==> config.mk <==
export PLATFORM = ihp-sg13g2
export DESIGN_NAME = ws2812_frame_driver
export DESIGN_NICKNAME = d
export VERILOG_FILES = /design/src/rtl/ws2812_frame_driver.sv
export SDC_FILE = /design/constraint.sdc
export NUM_CORES = 1
export LEC_CHECK = 0
export BUFFER_PORTS_ARGS = -buffer_cell sg13g2_buf_4
export CAP_MARGIN = 20
export CORE_ASPECT_RATIO = 0.8
export CORE_UTILIZATION = 50
export DETAILED_ROUTE_END_ITERATION = 12
export GPL_ROUTABILITY_DRIVEN = 0
export GPL_TIMING_DRIVEN = 0
export HOLD_SLACK_MARGIN = 0.05
export PLACE_DENSITY = 0.7
export SETUP_SLACK_MARGIN = 0.1
export SYNTH_ARGS = -nofsm -noshare
export SYNTH_HDL_FRONTEND = slang
export SYNTH_SLANG_ARGS = --single-unit
==> constraint.sdc <==
create_clock -name clk -period 1.8 [get_ports clk]
set_clock_uncertainty 0.15 [all_clocks]
set_input_delay 0.18 -clock clk [delete_from_list [all_inputs] [get_ports clk]]
set_output_delay 0.18 -clock clk [all_outputs]
set_load 0.03 [all_outputs]
==> src/rtl/ws2812_frame_driver.sv <==
// ============================================================================
//  Module      : ws2812_frame_driver
//  Description : Walks an LED strip, samples G/R/B per index and serialises the
//                frame onto a WS2812 line followed by the latch gap. Optional
//                output dimming is enabled with the WS2812_DIM_EN macro.
//  Revision    : 1.0  initial release
// ============================================================================
`default_nettype none

module ws2812_frame_driver #(
  parameter int MAX_POS      = 16,
  parameter int T0H_CYCLES   = 20,
  parameter int T1H_CYCLES   = 40,
  parameter int BIT_CYCLES   = 63,
  parameter int RESET_CYCLES = 2600
`ifdef WS2812_DIM_EN
  , parameter int DIM_SHIFT  = 2
`endif
) (
  input  logic                 clk,
  input  logic                 rst_n,
  input  logic                 update_frame,
  input  logic [7:0]           led_green_intensity,
  input  logic [7:0]           led_red_intensity,
  input  logic [7:0]           led_blue_intensity,
  output logic [((MAX_POS > 1) ? $clog2(MAX_POS) : 1)-1:0] current_led,
  output logic                 data_out,
  output logic                 busy,
  output logic                 frame_done
);

  localparam int LED_W   = (MAX_POS > 1) ? $clog2(MAX_POS) : 1;
  localparam int CNT_MAX = (BIT_CYCLES > RESET_CYCLES) ? BIT_CYCLES : RESET_CYCLES;
  localparam int CNT_W   = (CNT_MAX > 1) ? $clog2(CNT_MAX) : 1;

  localparam logic [LED_W-1:0] LAST_LED = LED_W'(MAX_POS - 1);
  localparam logic [LED_W-1:0] LED_ONE  = (MAX_POS == 1) ? '0 : LED_W'(1);
  localparam logic [CNT_W-1:0] BIT_LAST = CNT_W'(BIT_CYCLES - 1);
  localparam logic [CNT_W-1:0] RST_LAST = CNT_W'(RESET_CYCLES - 1);
  localparam logic [CNT_W-1:0] T0H_C    = CNT_W'(T0H_CYCLES);
  localparam logic [CNT_W-1:0] T1H_C    = CNT_W'(T1H_CYCLES);

  localparam logic [1:0] S_IDLE  = 2'd0;
  localparam logic [1:0] S_LOAD  = 2'd1;
  localparam logic [1:0] S_SEND  = 2'd2;
  localparam logic [1:0] S_LATCH = 2'd3;

  logic [1:0]       state;
  logic [23:0]      shift;
  logic [LED_W-1:0] pix_cnt;
  logic [4:0]       bit_cnt;
  logic [CNT_W-1:0] cyc_cnt;
  logic             pending;
  logic [23:0]      pixel;

  always_comb begin
`ifdef WS2812_DIM_EN
    pixel = {led_green_intensity >> DIM_SHIFT,
             led_red_intensity   >> DIM_SHIFT,
             led_blue_intensity  >> DIM_SHIFT};
`else
    pixel = {led_green_intensity, led_red_intensity, led_blue_intensity};
`endif
  end

  // Outputs decode straight from registers so an async reset silences the line at once.
  assign data_out   = (state == S_SEND) && (cyc_cnt < (shift[23] ? T1H_C : T0H_C));
  assign busy       = (state != S_IDLE);
  assign frame_done = (state == S_LATCH) && (cyc_cnt == RST_LAST);

  always_ff @(posedge clk or negedge rst_n) begin
    if (!rst_n) begin
      state       <= S_IDLE;
      current_led <= '0;
      shift       <= '0;
      pix_cnt     <= '0;
      bit_cnt     <= '0;
      cyc_cnt     <= '0;
      pending     <= 1'b0;
    end else begin
      case (state)
        S_IDLE: begin
          current_led <= '0;
          if (update_frame || pending) state <= S_LOAD;
        end
        S_LOAD: begin
          shift       <= pixel;
          pix_cnt     <= '0;
          bit_cnt     <= '0;
          cyc_cnt     <= '0;
          pending     <= 1'b0;
          current_led <= LED_ONE;
          state       <= S_SEND;
        end
        S_SEND: begin
          if (cyc_cnt == BIT_LAST) begin
            cyc_cnt <= '0;
            if (bit_cnt != 5'd23) begin
              shift   <= {shift[22:0], 1'b0};
              bit_cnt <= bit_cnt + 5'd1;
            end else if (pix_cnt != LAST_LED) begin
              shift       <= pixel;
              pix_cnt     <= pix_cnt + 1'b1;
              bit_cnt     <= '0;
              current_led <= (current_led == LAST_LED) ? '0 : current_led + 1'b1;
            end else begin
              state       <= S_LATCH;
              current_led <= '0;
            end
          end else begin
            cyc_cnt <= cyc_cnt + 1'b1;
          end
        end
        S_LATCH: begin
          if (cyc_cnt == RST_LAST) begin
            cyc_cnt <= '0;
            state   <= (pending || update_frame) ? S_LOAD : S_IDLE;
          end else begin
            cyc_cnt <= cyc_cnt + 1'b1;
          end
        end
        default: state <= S_IDLE;
      endcase
      // Placed last so a request landing in the LOAD cycle is still queued.
      if (update_frame && (state != S_IDLE)) pending <= 1'b1;
    end
  end

endmodule

`default_nettype wire

==> flow_summary.json <==
{
  "synthCells": 285,
  "nNetsFinal": 395,
  "ant_nets": 0,
  "die_h_um": 125.8,
  "synth_commonest_cells": "dfrbpq_1, mux2_1, a21oi_1",
  "dpl.hpwl_um": 7284,
  "hold_depth": 3,
  "diodes": 0,
  "cts_tree": "built",
  "wl_per_cell_um": 26.56,
  "utilization_pct": 63.14,
  "syn-cell-area_mm2": 0.005157,
  "setup_viol": 0,
  "drv_fanout": 0,
  "p_per_area_mw_per_mm2": 556.5,
  "port_buffers": 33,
  "grt_usage_pct": 7.529,
  "antenna_found_initial": 0,
  "status": "complete, no violations",
  "path_max_fanout": 8,
  "power_mw": 3.460,
  "r2r_cells": 8,
  "ys_warn_count": 1,
  "min_path_type": "in2reg",
  "hold_end": "shift[4]",
  "fin_setup_tns_ns": 0,
  "wl_metal4_um": 355,
  "final_hold_viol_count": 0,
  "drive_gt1_share_pct": 18.38,
  "fin_crit_ns": 1.645,
  "rsz0062_at_grt": "true",
  "root_buffer": "buf_4",
  "drc_errors": 0,
  "synth_area_leaders": "dfrbpq_1, mux2_1, a21oi_1",
  "htreeDepth": 3,
  "wl_metal2_um": 5132,
  "slew_headroom_pct": 86.46,
  "cellLeakagePower_nw": 264.3,
  "cts.path.max_buffers": 2,
  "ys.flop_type": "dfrbpq_1",
  "fp.dieW_um": 148.5,
  "core-area_mm2": 0.009849,
  "holdCritStartpoint": "led_blue_intensity[4]",
  "syn2layout_area_growth_pct": 20.58,
  "r2r_start": "cyc_cnt[7]",
  "cts_buffers": 9,
  "vias": 2358,
  "rrSetupSlack_ns": 0.15,
  "path_class": "reg2reg",
  "dr_wl_metal3_um": 4306,
  "startpoint_type": "register",
  "cts_sinks": 52,
  "fp-row-count": 23,
  "ys_types": 32,
  "viasPerCell": 6.373,
  "synth_top_area_share_pct": 49.40,
  "firstDrtPassIters": 4,
  "drt_iter0_drc": 222,
  "nWellTaps": 0,
  "syn-num-nets": 312,
  "vdd_ir_drop_max_v": 0.008328,
  "worst_pin_slew_ns": 0.3394,
  "fin_crit_sh_pct": 91.40,
  "clk_latency_ns": 0.24,
  "grt_start_max_net_pins": 9,
  "ys_ff_latch": 52,
  "slew_violations": 0,
  "fmax_ghz": 0.6078,
  "required_ns": 1.74,
  "crit_path_end_kind": "register",
  "cap_violations": 0,
  "cp.arrival_ns": 1.58,
  "boundaryPins": 34,
  "clkTransAtPathRegs_ns": 0.05,
  "avgSynthCellArea_um2": 18.09,
  "synth_most_common_cell": "dfrbpq_1",
  "start_util_pct": 52.36,
  "yosysTopAreaCell": "dfrbpq_1",
  "die-area_mm2": 0.01869,
  "grt_overflow": 0,
  "r2r_end": "pix_cnt[2]",
  "yosysSeqAreaShare_pct": 49.40,
  "grt_pass1_vias": 2563,
  "routed_wl_um": 9829,
  "grt_pass1_wl_um": 15970
}
-- how the worst max path moves through the flow --
stage	to	depth (start not counted)	startpoint	slack, ns
finish	pix_cnt[2]	8	cyc_cnt[7]	0.15
CTS	pix_cnt[0]	6	cyc_cnt[5]	0.002
floorplan	pix_cnt[2]	6	cyc_cnt[8]	0.33
global placement	pix_cnt[0]	5	cyc_cnt[5]	-0.08
global route	pix_cnt[0]	6	cyc_cnt[7]	0.09
detailed placement	shift[10]	10	cyc_cnt[5]	-0.17
-- stage by stage --
stage / hold WS [ns] / cells / setup WS (ns) / instance area (um2)
floorplan: 0.1270 / 285 / 0.3284 / 5157
global placement: 0.1529 / 318 / -0.08499 / 5636
detailed placement: 0.1563 / 339 / -0.1712 / 5788
CTS: 0.06768 / 357 / 0.002081 / 6049
global route: 0.05690 / 370 / 0.08802 / 6218
finish: 0.08454 / 370 / 0.1547 / 6218
-- final cells by class --
class	instances	area (um2)
Fill cell	502	3631
Clock buffer	9	130.6
Inverter	16	87.09
Clock inverter	4	21.77
Multi-Input combinational cell	203	2402
Buffer	14	161.5
Timing Repair Buffer	72	860.0
Sequential cell	52	2555
-- flip-flops by register name, indices dropped and copies added (netlist names) --
| name | count |
|---|---|
| state | 2 |
| shift | 24 |
| current_led | 4 |
| pix_cnt | 4 |
| bit_cnt | 5 |
| cyc_cnt | 12 |
| pending | 1 |
-- power by group --
part / switching [mW] / internal [mW]
combinational: 0.346 / 0.464
sequential: 0.160 / 2.04
clock: 0.254 / 0.191
total: 0.760 / 2.70
-- placed cells by master, fill, tap and decap left out, types with 3 or more instances in the layout --
cell type,instances
nand4_1,8
nor2b_1,4
nor4_1,5
buf_1,36
mux2_1,48
nand2b_1,7
o21ai_1,12
nor2_1,15
buf_4,44
and2_1,8
dfrbpq_2,4
buf_2,6
nor3_1,10
a22oi_1,7
inv_1,20
a21oi_1,20
buf_8,7
nand2_1,16
a21o_1,4
dfrbpq_1,48
nand3_1,14
xnor2_1,3
-- repair_timing --
action | CTS | global route
hold buffers | 2 | 0
endpoints found under the setup margin | 36 | 36
setup buffers | 3 | 13
gates resized for setup | 10 | 16
hold endpoints to repair | 2 | 0
pin swaps | 2 | 4
cloned | 0 | 0
-- layer usage --
metal | share of wire, % | track usage, % | vias up
Metal5 | 0.36 | 0 | -
Metal4 | 3.6 | 0 | 4
Metal3 | 44 | 12.38 | 62
Metal2 | 52 | 18.39 | 1064
Metal1 | - | - | 1228
-- worst max-delay path: stages (launching register included) --
cell,delay [ns]
dfrbpq_2,0.20
or4_2,0.26
or4_1,0.18
buf_4,0.09
buf_4,0.09
nor3_2,0.12
buf_8,0.12
nand4_1,0.12
a221oi_1,0.17
-- logic make-up (layout without fill, tap and decap cells) --
| kind of cell | Yosys count | in the layout | share of synthesized area [%] |
|---|---|---|---|
| AND/OR/NAND/NOR | 104 | 104 | 18.86 |
| flip-flops | 52 | 52 | 49.40 |
| AO/OA/AOI/OAI | 46 | 46 | 8.827 |
| XOR/XNOR | 5 | 5 | 1.408 |
| multiplexers | 48 | 48 | 16.89 |
| buffers and inverters | 30 | 115 | 4.610 |
(Power assumes the default switching activity.)
